--- src/rtl/bpsk_pkg.sv ---
// Shared definitions for the BPSK burst scheduler and the modulator that
// consumes its sym_en / sym_bit outputs.
package bpsk_pkg;

  localparam int WORD_W     = 32;
  localparam int DIV_FACTOR = 544;
  localparam int REPEAT     = 4;
  localparam int GAP_SYMS   = 128;

  localparam logic [1:0] ST_IDLE = 2'd0;
  localparam logic [1:0] ST_ARM  = 2'd1;
  localparam logic [1:0] ST_SEND = 2'd2;
  localparam logic [1:0] ST_GAP  = 2'd3;

  // Bits needed to hold 0..max_val (never less than one bit).
  function automatic int cnt_w(input int max_val);
    return (max_val < 2) ? 1 : $clog2(max_val + 1);
  endfunction

endpackage

--- src/rtl/sym_rate_gen.sv ---
// Free-running symbol-rate divider: counts 0..DIV_FACTOR-1 and flags the
// last clock of every symbol period.
module sym_rate_gen #(
  parameter int DIV_FACTOR = bpsk_pkg::DIV_FACTOR
) (
  input  logic i_clk,
  input  logic i_rst_n,
  output logic o_sym_tick
);
  import bpsk_pkg::*;

  localparam int               CNT_W    = cnt_w(DIV_FACTOR - 1);
  localparam logic [CNT_W-1:0] CNT_LAST = CNT_W'(DIV_FACTOR - 1);

  logic [CNT_W-1:0] r_cnt;

  always_ff @(posedge i_clk or negedge i_rst_n) begin
    if (!i_rst_n) begin
      r_cnt <= '0;
    end else if (r_cnt == CNT_LAST) begin
      r_cnt <= '0;
    end else begin
      r_cnt <= r_cnt + CNT_W'(1);
    end
  end

  // Gated by reset so a one-cycle divider cannot tick while held in reset.
  assign o_sym_tick = i_rst_n && (r_cnt == CNT_LAST);

endmodule

--- src/rtl/bpsk_burst_sched.sv ---
// Two-requester BPSK burst scheduler: accepts a 32-bit word, sends it REPEAT
// times MSB first at the symbol rate, then stays silent for GAP_SYMS symbols.
module bpsk_burst_sched #(
  parameter int DIV_FACTOR = bpsk_pkg::DIV_FACTOR,
  parameter int REPEAT     = bpsk_pkg::REPEAT,
  parameter int GAP_SYMS   = bpsk_pkg::GAP_SYMS
) (
  input  logic        clk_in,
  input  logic        rst_n,
  input  logic        req0_valid,
  input  logic [31:0] req0_data,
  output logic        req0_ready,
  input  logic        req1_valid,
  input  logic [31:0] req1_data,
  output logic        req1_ready,
  output logic        sym_tick,
  output logic        sym_en,
  output logic        sym_bit,
  output logic        busy,
  output logic        grant_id,
  output logic        burst_done
);
  import bpsk_pkg::*;

  localparam int               BIT_W    = cnt_w(WORD_W - 1);
  localparam int               REP_W    = cnt_w(REPEAT - 1);
  localparam int               GAP_W    = cnt_w(GAP_SYMS - 1);
  localparam logic [BIT_W-1:0] BIT_LAST = BIT_W'(WORD_W - 1);
  localparam logic [REP_W-1:0] REP_LAST = REP_W'(REPEAT - 1);
  localparam logic [GAP_W-1:0] GAP_LAST = GAP_W'(GAP_SYMS - 1);

  logic [1:0]        r_state;
  logic [WORD_W-1:0] r_word;
  logic [BIT_W-1:0]  r_bit_idx;
  logic [REP_W-1:0]  r_rep;
  logic [GAP_W-1:0]  r_gap_cnt;
  logic              r_last_grant;
  logic              r_grant_id;
  logic              r_sym_en;
  logic              r_sym_bit;
  logic              r_burst_done;

  logic              w_tick;
  logic              w_idle;
  logic              w_sel;
  logic              w_ready0;
  logic              w_ready1;
  logic [BIT_W-1:0]  w_bit_nxt;

  sym_rate_gen #(
    .DIV_FACTOR(DIV_FACTOR)
  ) u_sym_rate_gen (
    .i_clk      (clk_in),
    .i_rst_n    (rst_n),
    .o_sym_tick (w_tick)
  );

  // Arbitration: a lone requester wins; on a tie the one not served last wins.
  always_comb begin
    w_sel = 1'b0;
    if (req0_valid && req1_valid) begin
      w_sel = ~r_last_grant;
    end else if (req1_valid) begin
      w_sel = 1'b1;
    end
  end

  assign w_idle    = rst_n && (r_state == ST_IDLE);
  assign w_ready0  = w_idle && req0_valid && !w_sel;
  assign w_ready1  = w_idle && req1_valid &&  w_sel;
  assign w_bit_nxt = (r_bit_idx == BIT_LAST) ? '0 : r_bit_idx + BIT_W'(1);

  always_ff @(posedge clk_in or negedge rst_n) begin
    if (!rst_n) begin
      r_state      <= ST_IDLE;
      r_word       <= '0;
      r_bit_idx    <= '0;
      r_rep        <= '0;
      r_gap_cnt    <= '0;
      r_last_grant <= 1'b1;
      r_grant_id   <= 1'b0;
      r_sym_en     <= 1'b0;
      r_sym_bit    <= 1'b0;
      r_burst_done <= 1'b0;
    end else begin
      r_burst_done <= 1'b0;
      case (r_state)
        ST_IDLE: begin
          if (w_ready0 || w_ready1) begin
            r_word       <= w_sel ? req1_data : req0_data;
            r_grant_id   <= w_sel;
            r_last_grant <= w_sel;
            r_state      <= ST_ARM;
          end
        end
        ST_ARM: begin
          if (w_tick) begin
            r_state   <= ST_SEND;
            r_bit_idx <= '0;
            r_rep     <= '0;
            r_sym_en  <= 1'b1;
            r_sym_bit <= r_word[WORD_W-1];
          end
        end
        ST_SEND: begin
          if (w_tick) begin
            r_bit_idx <= w_bit_nxt;
            r_sym_bit <= r_word[BIT_LAST - w_bit_nxt];
            if (r_bit_idx == BIT_LAST) begin
              if (r_rep == REP_LAST) begin
                r_state   <= ST_GAP;
                r_rep     <= '0;
                r_gap_cnt <= '0;
                r_sym_en  <= 1'b0;
                r_sym_bit <= 1'b0;
              end else begin
                r_rep <= r_rep + REP_W'(1);
              end
            end
          end
        end
        ST_GAP: begin
          if (w_tick) begin
            if (r_gap_cnt == GAP_LAST) begin
              r_gap_cnt    <= '0;
              r_state      <= ST_IDLE;
              r_burst_done <= 1'b1;
            end else begin
              r_gap_cnt <= r_gap_cnt + GAP_W'(1);
            end
          end
        end
        default: r_state <= ST_IDLE;
      endcase
    end
  end

  assign req0_ready = w_ready0;
  assign req1_ready = w_ready1;
  assign sym_tick   = w_tick;
  assign sym_en     = r_sym_en;
  assign sym_bit    = r_sym_bit;
  assign busy       = (r_state != ST_IDLE);
  assign grant_id   = r_grant_id;
  assign burst_done = r_burst_done;

endmodule
--- config.mk ---
export PLATFORM = ihp-sg13g2
export DESIGN_NAME = bpsk_burst_sched
export DESIGN_NICKNAME = d
export VERILOG_FILES = /design/src/rtl/bpsk_pkg.sv /design/src/rtl/sym_rate_gen.sv /design/src/rtl/bpsk_burst_sched.sv
export SDC_FILE = /design/constraint.sdc
export NUM_CORES = 1
export LEC_CHECK = 0
export BUFFER_PORTS_ARGS = -buffer_cell sg13g2_buf_4
export CAP_MARGIN = 20
export CELL_PAD_IN_SITES_DETAIL_PLACEMENT = 0
export CELL_PAD_IN_SITES_GLOBAL_PLACEMENT = 1
export CORE_ASPECT_RATIO = 0.9
export CORE_MARGIN = 24
export CORE_UTILIZATION = 43
export DETAILED_ROUTE_END_ITERATION = 7
export PLACE_DENSITY = 0.89
export SKIP_LAST_GASP = 1
export SYNTH_ARGS = -nofsm -noshare
export SYNTH_HDL_FRONTEND = slang
export SYNTH_SLANG_ARGS = --single-unit
--- constraint.sdc ---
create_clock -name clk_in -period 1.7 [get_ports clk_in]
set_input_delay 0 -clock clk_in [delete_from_list [all_inputs] [get_ports clk_in]]
set_output_delay 0 -clock clk_in [all_outputs]
set_load 0.03 [all_outputs]
==> metrics.yaml, run 1 <==
cp_slowest_cell: "dlygate4sd3_1"
grt_use_total: 0.07143
avgSynthCellArea_sq_um: 16.27
dieArea_sq_um: 27570
insertion_delay_ns: 0.33
yosysWarnings: 1
internal-power_mw: 2.848
path_clk_slew_ns: 0.03
grt_max_degree: 17
vias: 3282
drive_gt1_frac: 0.1855
syn_nets: 436
cts_buffers: 17
initial_utilization: 0.4550
drv_fanout: 1
metal2_usage: 0.1776
reg2reg_to: "r_word[6]$_DFFE_PN0P_"
clockRootBuffer: "buf_4"
yosys-top-cells-area: "dfrbpq_1 (52%), nand2_1 (9.8%), a22oi_1 (7.6%)"
dp_hpwl_um: 9925
drtIter0Drc: 244
pwr-share-comb: 0.062
taps: 0
maxSlewViolCount: 0
globalplace.congestion: 0.5438
die_h_um: 159.9
core_area_sq_um: 13160
wl_per_cell_um: 25.43
cp_data_required_time_ns: 1.91
cts-htree-levels: 4
leakagePower_nw: 364.3
worstSetupStartpointType: "register"
maxCapViolations: 0
power.density_nw_per_um2: 379.9
area_growth_pct: 45.06
setup_viol: 0
place_area_sq_um: 7151
dr.pass1.iters: 4
worst_slew_pin_slew_ns: 0.3035
syn_area_sq_um: 5988
grt_pass1_vias: 3446
rr_worst_depth: 8
p_switching_mw: 0.4511
clock.fmax_mhz: 638.8
metal3_usage: 0.1138
power_frac_seq: 0.602
cp.depth: 8
fin_nets: 619
crit_buf_inv: 4
hold_viol: 0
netlist.area_leader.share: 0.5156
crit_path_end: "r_word[6]$_DFFE_PN0P_"
ioPinCount: 76
vias_per_cell: 5.967
ys_seq_elements: 63
rows: 28
fin_setup_tns_ns: 0
fin_cells: 550
tritoncts: "done"
worst_hold_slack_ns: 0.07016
final_area_sq_um: 8686
endpoint_kind: "register"
status: "finished with violations"
synth.distinct_cells: 32
worstPathMaxFanout: 8
ys_seq_area_frac: 0.5156
timing.rr.start: "r_state[0]$_DFFE_PN0P_"
clkSinkCount: 63
clock_power_share: 0.336
path_delay_family: "buffers and inverters"
antenna_found_initial: 0
worstSetupPathType: "register to register"
clockBufferDepth: 2
fin_crit_sh: 0.9209
arrival_ns: 1.78
io_buffers: 75
use_metal4: 0.0001594
grt_overflow: 0
p_sw_frac: 0.1367
synth_ff_type: "dfrbpq_1"
ir_worst_vdd_mv: 6.373
finish.utilization: 0.6601
hold_path_class: "input port to register"
fp.dieW_um: 172.4
fill_cells: 588
postRouteAntennaNets: 0
period_needed_ns: 1.565
fin_skew_ns: 0.004043
grt_pass1_wl_um: 22510
synth_common_cells: "nand2_1 (81), dfrbpq_1 (63), a22oi_1 (42), o21ai_1 (32), a21oi_1 (24)"
drc_errors: 0
path_cells: "nor2_1, buf_1, nand3_1, buf_1, buf_1, nand2_1, nand2_1, dlygate4sd3_1"
cp_common_cell: "buf_1"
wirelength_um: 13990
dp_cells: 462
synth_top_cell_by_area: "dfrbpq_1"
r2r_slack_ns: 0.13
crit_path_max_incr_delay_ns: 0.37
syn_inst: 368
violations: "fanout limit"
max_slew_margin: 0.8790
setup.worst_path.start: "r_state[0]$_DFFE_PN0P_"
yosys.cell_count.top_type: "nand2_1"
grt-busiest-layer: "Metal2"
rsz0062_at_grt: "false"
insertedDiodeCount: 0
## power by group through the flow
| stage | logic, mW | clock network, mW | registers (mW) |
|---|---|---|---|
| global route | 0.215 | 1.19 | 1.99 |
| global placement | 0.107 | 0 | 2.01 |
| floorplan | 0.000550 | 0 | 2.01 |
| finish | 0.204 | 1.11 | 1.99 |
| CTS | 0.200 | 1.13 | 1.99 |
| detailed placement | 0.110 | 0 | 2.01 |
## sequential cells by signal (all words and copies together) (netlist names), 2 cells and up
name / cells
r_word: 32
r_gap_cnt: 7
r_state: 2
r_rep: 2
r_bit_idx: 5
u_sym_rate_gen.r_cnt: 10
## placed cells by master (no fill, tap or decap), types with 6 or more instances in the layout
cell	instances
a22oi_1	42
nand3_1	12
o21ai_1	32
nand4_1	7
dlygate4sd3_1	67
xnor2_1	6
buf_4	76
nor2_1	14
inv_1	15
nand2_1	81
nand2b_1	7
buf_1	43
buf_8	17
a21oi_1	23
dfrbpq_1	63
## worst reg2reg max path: cells and delay by family, from the launching register on
kind / cells / stage delay [ns]
buffers and inverters: 4 / 0.83
flip-flops: 1 / 0.24
AND/OR/NAND/NOR: 4 / 0.37
## area by class of cell
type                       instances  area (sq um)  area share
sequential                        63          3086      0.3553
multi-input combinational        264          2553      0.2939
inverter                          15         94.35     0.01086
clock buffer                      17         391.9     0.04512
timing repair buffer             190          2555      0.2941
clock inverter                     1         5.443   0.0006267
## worst min-delay path by stage
stage                   from  depth (start not counted)                      to
2_1_floorplan          rst_n                          0    burst_done$_DFF_PN0_
3_3_place_gp   req0_data[20]                          3  r_word[20]$_DFFE_PN0P_
3_5_place_dp   req0_data[16]                          3  r_word[16]$_DFFE_PN0P_
4_1_cts           req1_valid                          5    grant_id$_DFFE_PN0P_
5_1_grt           req1_valid                          5    grant_id$_DFFE_PN0P_
6_report          req1_valid                          5    grant_id$_DFFE_PN0P_
## what timing repair did
item | CTS | global route
hold buffers | 67 | 0
hold endpoints to repair | 37 | 0
resized for setup | 0 | 1
setup buffers | 0 | 3
setup endpoints to repair | 0 | 5
## kinds of logic (layout without fill, tap and decap cells)
logic type | after synthesis | count (layout) | share of synthesized area
AO/OA/AOI/OAI | 103 | 103 | 0.1725
XOR/XNOR | 8 | 8 | 0.01940
buffers and inverters | 41 | 223 | 0.05911
flip-flops | 63 | 63 | 0.5156
multiplexers | 7 | 7 | 0.03455
AND/OR/NAND/NOR | 146 | 146 | 0.1988
## metrics by stage
step / total power [mW] / setup WS [ns]
after floorplan: 2.009 / 0.4446
after global placement: 2.114 / 0.2828
after detailed placement: 2.117 / 0.2037
after CTS: 3.319 / 0.01767
after global routing: 3.393 / 0.03644
final: 3.300 / 0.1345
## metal layers
layer / wire [um] / vias up / share of wire
Metal1: - / 1712 / -
Metal2: 7450 / 1484 / 0.53
Metal3: 6147 / 86 / 0.44
Metal4: 387 / 0 / 0.028
Metal5: 0 / - / 0
No activity file was read; power rests on OpenSTA's default activity.
==> inputs of run 2 (changes only) <==
--- a/config.mk
+++ b/config.mk
@@ -9,7 +9,7 @@
 export CAP_MARGIN = 20
 export CELL_PAD_IN_SITES_DETAIL_PLACEMENT = 0
 export CELL_PAD_IN_SITES_GLOBAL_PLACEMENT = 1
-export CORE_ASPECT_RATIO = 0.9
+export CORE_ASPECT_RATIO = 0.7
 export CORE_MARGIN = 24
 export CORE_UTILIZATION = 43
 export DETAILED_ROUTE_END_ITERATION = 7
==> metrics.yaml, run 2 (synthesis gave the netlist of run 1 again) <==
status: "finished with violations"
violations: "fanout limit"
wl_per_cell_um: 25.78
hold_path_class: "input port to register"
dp_hpwl_um: 10300
clock_power_share: 0.470
drtIter0Drc: 153
crit_path_end: "r_word[30]$_DFFE_PN0P_"
dieArea_sq_um: 27740
worstSetupPathType: "register to register"
crit_buf_inv: 3
power_frac_seq: 0.484
reg2reg_to: "r_word[30]$_DFFE_PN0P_"
maxSlewViolCount: 0
cp_slowest_cell: "dlygate4sd3_1"
drv_fanout: 1
p_sw_frac: 0.1396
use_metal4: 0.0009668
initial_utilization: 0.4505
metal3_usage: 0.1134
worst_hold_slack_ns: 0.06993
grt_max_degree: 17
leakagePower_nw: 361.0
drive_gt1_frac: 0.1927
path_delay_family: "buffers and inverters"
clockRootBuffer: "buf_8"
globalplace.congestion: 0.5608
clockBufferDepth: 2
area_growth_pct: 50.48
fin_setup_tns_ns: 0
path_cells: "nor2_2, nand3_1, a21oi_1, buf_2, buf_1, a22oi_1, dlygate4sd3_1, nand2_1"
insertion_delay_ns: 0.29
fp.dieW_um: 189.0
cts-htree-levels: 4
final_common_cell: "nand2_1"
clkSinkCount: 63
vias_per_cell: 5.914
largest_register_ffs: 32
rsz0062_at_grt: "false"
hold_viol: 0
regMostFlops: "r_word"
vias: 3223
worstPathMaxFanout: 8
taps: 0
endpoint_kind: "register"
metal2_usage: 0.1721
hold_depth: 5
power.density_nw_per_um2: 456.4
tritoncts: "done"
rr_worst_depth: 8
cts_buffers: 17
grt_pass1_wl_um: 22400
cp.depth: 8
cp_data_required_time_ns: 1.87
place_ws_ns: 0.1989
fin_nets: 614
mostFrequentLayoutCells: "nand2_1 (81), buf_4 (75), dlygate4sd3_1 (67), dfrbpq_1 (63), a22oi_1 (42)"
crit_path_max_incr_delay_ns: 0.38
clock.fmax_mhz: 641.1
insertedDiodeCount: 0
worstSetupStartpointType: "register"
drc_errors: 0
io_buffers: 75
period_needed_ns: 1.560
p_switching_mw: 0.5740
ir_worst_vdd_mv: 10.04
timing.rr.start: "r_state[0]$_DFFE_PN0P_"
ioPinCount: 76
reg_top3: "r_word (32), u_sym_rate_gen.r_cnt (10), r_gap_cnt (7)"
maxCapViolations: 0
arrival_ns: 1.73
grt-busiest-layer: "Metal2"
max_slew_margin: 0.8845
grt_use_total: 0.06990
rows: 25
pwr-share-comb: 0.046
worst_slew_pin_slew_ns: 0.2895
grt_pass1_vias: 3450
antenna_found_initial: 0
finalWorstSetupSlack_ns: 0.1402
setup.worst_path.start: "r_state[0]$_DFFE_PN0P_"
postRouteAntennaNets: 0
setup_viol: 0
path_clk_slew_ns: 0.03
wirelength_um: 14050
core_area_sq_um: 13290
fin_crit_sh: 0.9175
internal-power_mw: 3.538
dr.pass1.iters: 4
r2r_slack_ns: 0.14
grt_overflow: 0
fin_skew_ns: 0.007958
die_h_um: 146.7
-- run 2: what timing repair did --
item / in CTS / in global routing
setup buffers: 0 / 1
endpoints found under the hold margin: 35 / 0
gates resized for setup: 0 / 2
endpoints found under the setup margin: 0 / 11
hold buffers: 67 / 0
-- run 2: metrics by stage --
stage                     instance area, sq um  power [mW]    util  std cells
after global placement                    7147       2.115  0.5377        459
after detailed placement                  7147       2.118  0.5377        459
after floorplan                           5988       2.009       -        368
after global routing                      9010       4.218  0.6780        545
after CTS                                 8996       4.133  0.6769        544
final                                     9010       4.113  0.6780        545
-- run 2: cell type report --
type	instances	area, sq um
flip-flops and latches	63	3086
clock buffers	17	749.3
clock inverters	1	5.443
multi-input cells	264	2551
inverters	15	94.35
repair buffers	185	2524
fillers	588	4280
-- run 2: worst min-delay path by stage --
stage / to / slack [ns] / start
2_1_floorplan: burst_done$_DFF_PN0_ / 0.1 / rst_n
3_3_place_gp: r_word[12]$_DFFE_PN0P_ / 0.21 / req0_data[12]
3_5_place_dp: r_word[4]$_DFFE_PN0P_ / 0.20 / req0_data[4]
4_1_cts: r_word[31]$_DFFE_PN0P_ / 0.13 / req1_valid
5_1_grt: grant_id$_DFFE_PN0P_ / 0.07 / req1_valid
6_report: grant_id$_DFFE_PN0P_ / 0.07 / req1_valid
-- run 2: worst register-to-register path: cells and delay by family, from the launching register on --
kind,cells,stage delay [ns]
flops,1,0.25
compound gates,2,0.20
buf+inv,3,0.66
simple gates,3,0.32
-- run 2: routing by layer --
| layer | routed length [um] | share of wire |
|---|---|---|
| Metal5 | 0 | 0 |
| Metal4 | 348 | 0.025 |
| Metal3 | 6389 | 0.45 |
| Metal2 | 7311 | 0.52 |
-- run 2: power groups by stage --
stage          combinational (mW)  sequential (mW)  clock (mW)
2_1_floorplan            0.000550             2.01           0
3_3_place_gp                0.108             2.01           0
3_5_place_dp                0.111             2.01           0
4_1_cts                     0.190             1.99        1.95
5_1_grt                     0.202             1.99        2.03
6_report                    0.191             1.99        1.93
==> inputs of run 3 (changes only) <==
--- a/config.mk
+++ b/config.mk
@@ -5,15 +5,15 @@
 export SDC_FILE = /design/constraint.sdc
 export NUM_CORES = 1
 export LEC_CHECK = 0
-export BUFFER_PORTS_ARGS = -buffer_cell sg13g2_buf_4
 export CAP_MARGIN = 20
 export CELL_PAD_IN_SITES_DETAIL_PLACEMENT = 0
 export CELL_PAD_IN_SITES_GLOBAL_PLACEMENT = 1
 export CORE_ASPECT_RATIO = 0.7
 export CORE_MARGIN = 24
-export CORE_UTILIZATION = 43
+export CORE_UTILIZATION = 45
 export DETAILED_ROUTE_END_ITERATION = 7
-export PLACE_DENSITY = 0.89
+export DONT_BUFFER_PORTS = 1
+export PLACE_DENSITY = 0.84
 export SKIP_LAST_GASP = 1
 export SYNTH_ARGS = -nofsm -noshare
 export SYNTH_HDL_FRONTEND = slang
==> metrics.yaml, run 3 (synthesis gave the netlist of run 1 again) <==
fin_skew_ns: 0.003601
dr.pass1.iters: 4
hold_end: "r_word[23]$_DFFE_PN0P_"
wl_per_cell_um: 28.57
drtIter0Drc: 240
drv_fanout: 2
maxSlewViolCount: 0
rows: 24
endpoint_kind: "register"
max_slew_margin: 0.8736
worstSetupStartpointType: "register"
fp.dieW_um: 185.9
path_clk_slew_ns: 0.03
fin_nets: 534
crit_path_max_incr_delay_ns: 0.28
final_common_cell: "nand2_1"
grt_overflow: 0
initial_utilization: 0.4791
fin_setup_tns_ns: 0
largest_register_ffs: 32
grt_max_degree: 68
final_area_sq_um: 7550
postRouteAntennaNets: 0
vias: 2957
globalplace.congestion: 0.5557
clockBufferDepth: 2
place_area_sq_um: 5977
min_from: "req0_valid"
clockRootBuffer: "buf_4"
hold_depth: 4
maxCapViolations: 0
power.density_nw_per_um2: 425.0
worstPathMaxFanout: 7
core_area_sq_um: 12500
cp_slowest_cell: "nand3_1"
place_ws_ns: 0.1691
cp_common_cell: "o21ai_1"
rsz0062_at_grt: "false"
drive_gt1_frac: 0.05376
ioPinCount: 76
reg2reg_to: "r_gap_cnt[6]$_DFFE_PN0P_"
rr_worst_depth: 8
timing.rr.start: "u_sym_rate_gen.r_cnt[0]$_DFF_PN0_"
path_cells: "and4_1, and2_2, nand4_1, buf_1, inv_8, nand3_1, o21ai_1, o21ai_1"
drc_errors: 0
die_h_um: 144.5
r2r_slack_ns: 0.15
clkSinkCount: 63
cp_data_required_time_ns: 1.91
setup_viol: 0
io_buffers: 0
period_needed_ns: 1.551
arrival_ns: 1.76
cts-htree-levels: 4
leakagePower_nw: 365.1
worstSetupPathType: "register to register"
mostFrequentLayoutCells: "nand2_1 (81), dlygate4sd3_1 (68), dfrbpq_1 (63), a22oi_1 (42), buf_1 (34)"
hold_path_class: "input port to register"
taps: 0
finish.utilization: 0.6041
worst_slew_pin_slew_ns: 0.3169
grt_pass1_wl_um: 20430
insertion_delay_ns: 0.33
regMostFlops: "r_word"
wirelength_um: 13280
grt_pass1_vias: 3036
status: "finished with violations"
grt_use_total: 0.06776
ir_worst_vdd_mv: 4.377
totalPowerFinal_mw: 3.209
reg_top3: "r_word (32), u_sym_rate_gen.r_cnt (10), r_gap_cnt (7)"
insertedDiodeCount: 0
hold_viol: 0
antenna_found_initial: 0
dieArea_sq_um: 26860
area_growth_pct: 26.09
tritoncts: "done"
dp_hpwl_um: 8842
finalWorstSetupSlack_ns: 0.1491
violations: "fanout limit"
fin_crit_sh: 0.9123
fill_cells: 633
vias_per_cell: 6.359
cts_buffers: 17
clock.fmax_mhz: 644.8
==> run 3: cell count changes in the layout (fill, tap and decap cells not counted) <==
cell / before / now
buf_1: 35 / 34
dlygate4sd3_1: 67 / 68
buf_2: 7 / 2
buf_4: 75 / 1
buf_8: 2 / 16
buf_16: 16 / 1
==> run 3: critical path: cells and delay by family, from the launching register on <==
kind            cells  cell delay (ns)
simple gates        4             0.73
compound gates      2             0.24
buf+inv             2             0.23
flops               1             0.23
==> run 3: area by class of cell <==
class	count	area [sq um]	area share
Clock buffer	17	391.9	0.05191
Clock inverter	1	5.443	0.0007210
Sequential cell	63	3086	0.4088
Multi-Input combinational cell	264	2551	0.3379
Timing Repair Buffer	105	1421	0.1882
Inverter	15	94.35	0.01250
==> run 3: metrics by stage <==
step	instances	hold WS (ns)
4_1_cts	461	-0.2130
3_3_place_gp	376	0.1332
6_report	465	0.009969
5_1_grt	465	0.008933
2_1_floorplan	368	0.09701
3_5_place_dp	376	0.1334
==> run 3: worst max path at each step <==
stage	start	end	slack (ns)	depth (start not counted)
global route	u_sym_rate_gen.r_cnt[0]$_DFF_PN0_	r_gap_cnt[6]$_DFFE_PN0P_	0.05	8
detailed placement	u_sym_rate_gen.r_cnt[0]$_DFF_PN0_	r_gap_cnt[4]$_DFFE_PN0P_	0.17	8
CTS	r_state[1]$_DFFE_PN0P_	r_word[15]$_DFFE_PN0P_	0.06	7
global placement	r_state[1]$_DFFE_PN0P_	r_word[1]$_DFFE_PN0P_	0.26	7
finish	u_sym_rate_gen.r_cnt[0]$_DFF_PN0_	r_gap_cnt[6]$_DFFE_PN0P_	0.15	8
floorplan	u_sym_rate_gen.r_cnt[0]$_DFF_PN0_	r_gap_cnt[2]$_DFFE_PN0P_	0.44	10
==> run 3: where the power goes <==
group	total (mW)	switching, mW	internal [mW]
logic	0.105	0.0321	0.0729
registers	1.99	0	1.99
clock network	1.12	0.406	0.709
total	3.21	0.438	2.77
==> run 3: metal layers <==
layer / wire length [um] / GRT usage / up-vias
Metal1: - / - / 1546
Metal5: 0 / 0 / -
Metal4: 353 / 0.0008118 / 0
Metal2: 6777 / 0.1594 / 1344
Metal3: 6153 / 0.1148 / 67
==> run 3: what timing repair did <==
item                                    CTS  global route
gates resized for setup                   0             1
endpoints found under the hold margin    97            63
endpoints found under the setup margin    0             8
hold buffers                             67             2
setup buffers                             0             2
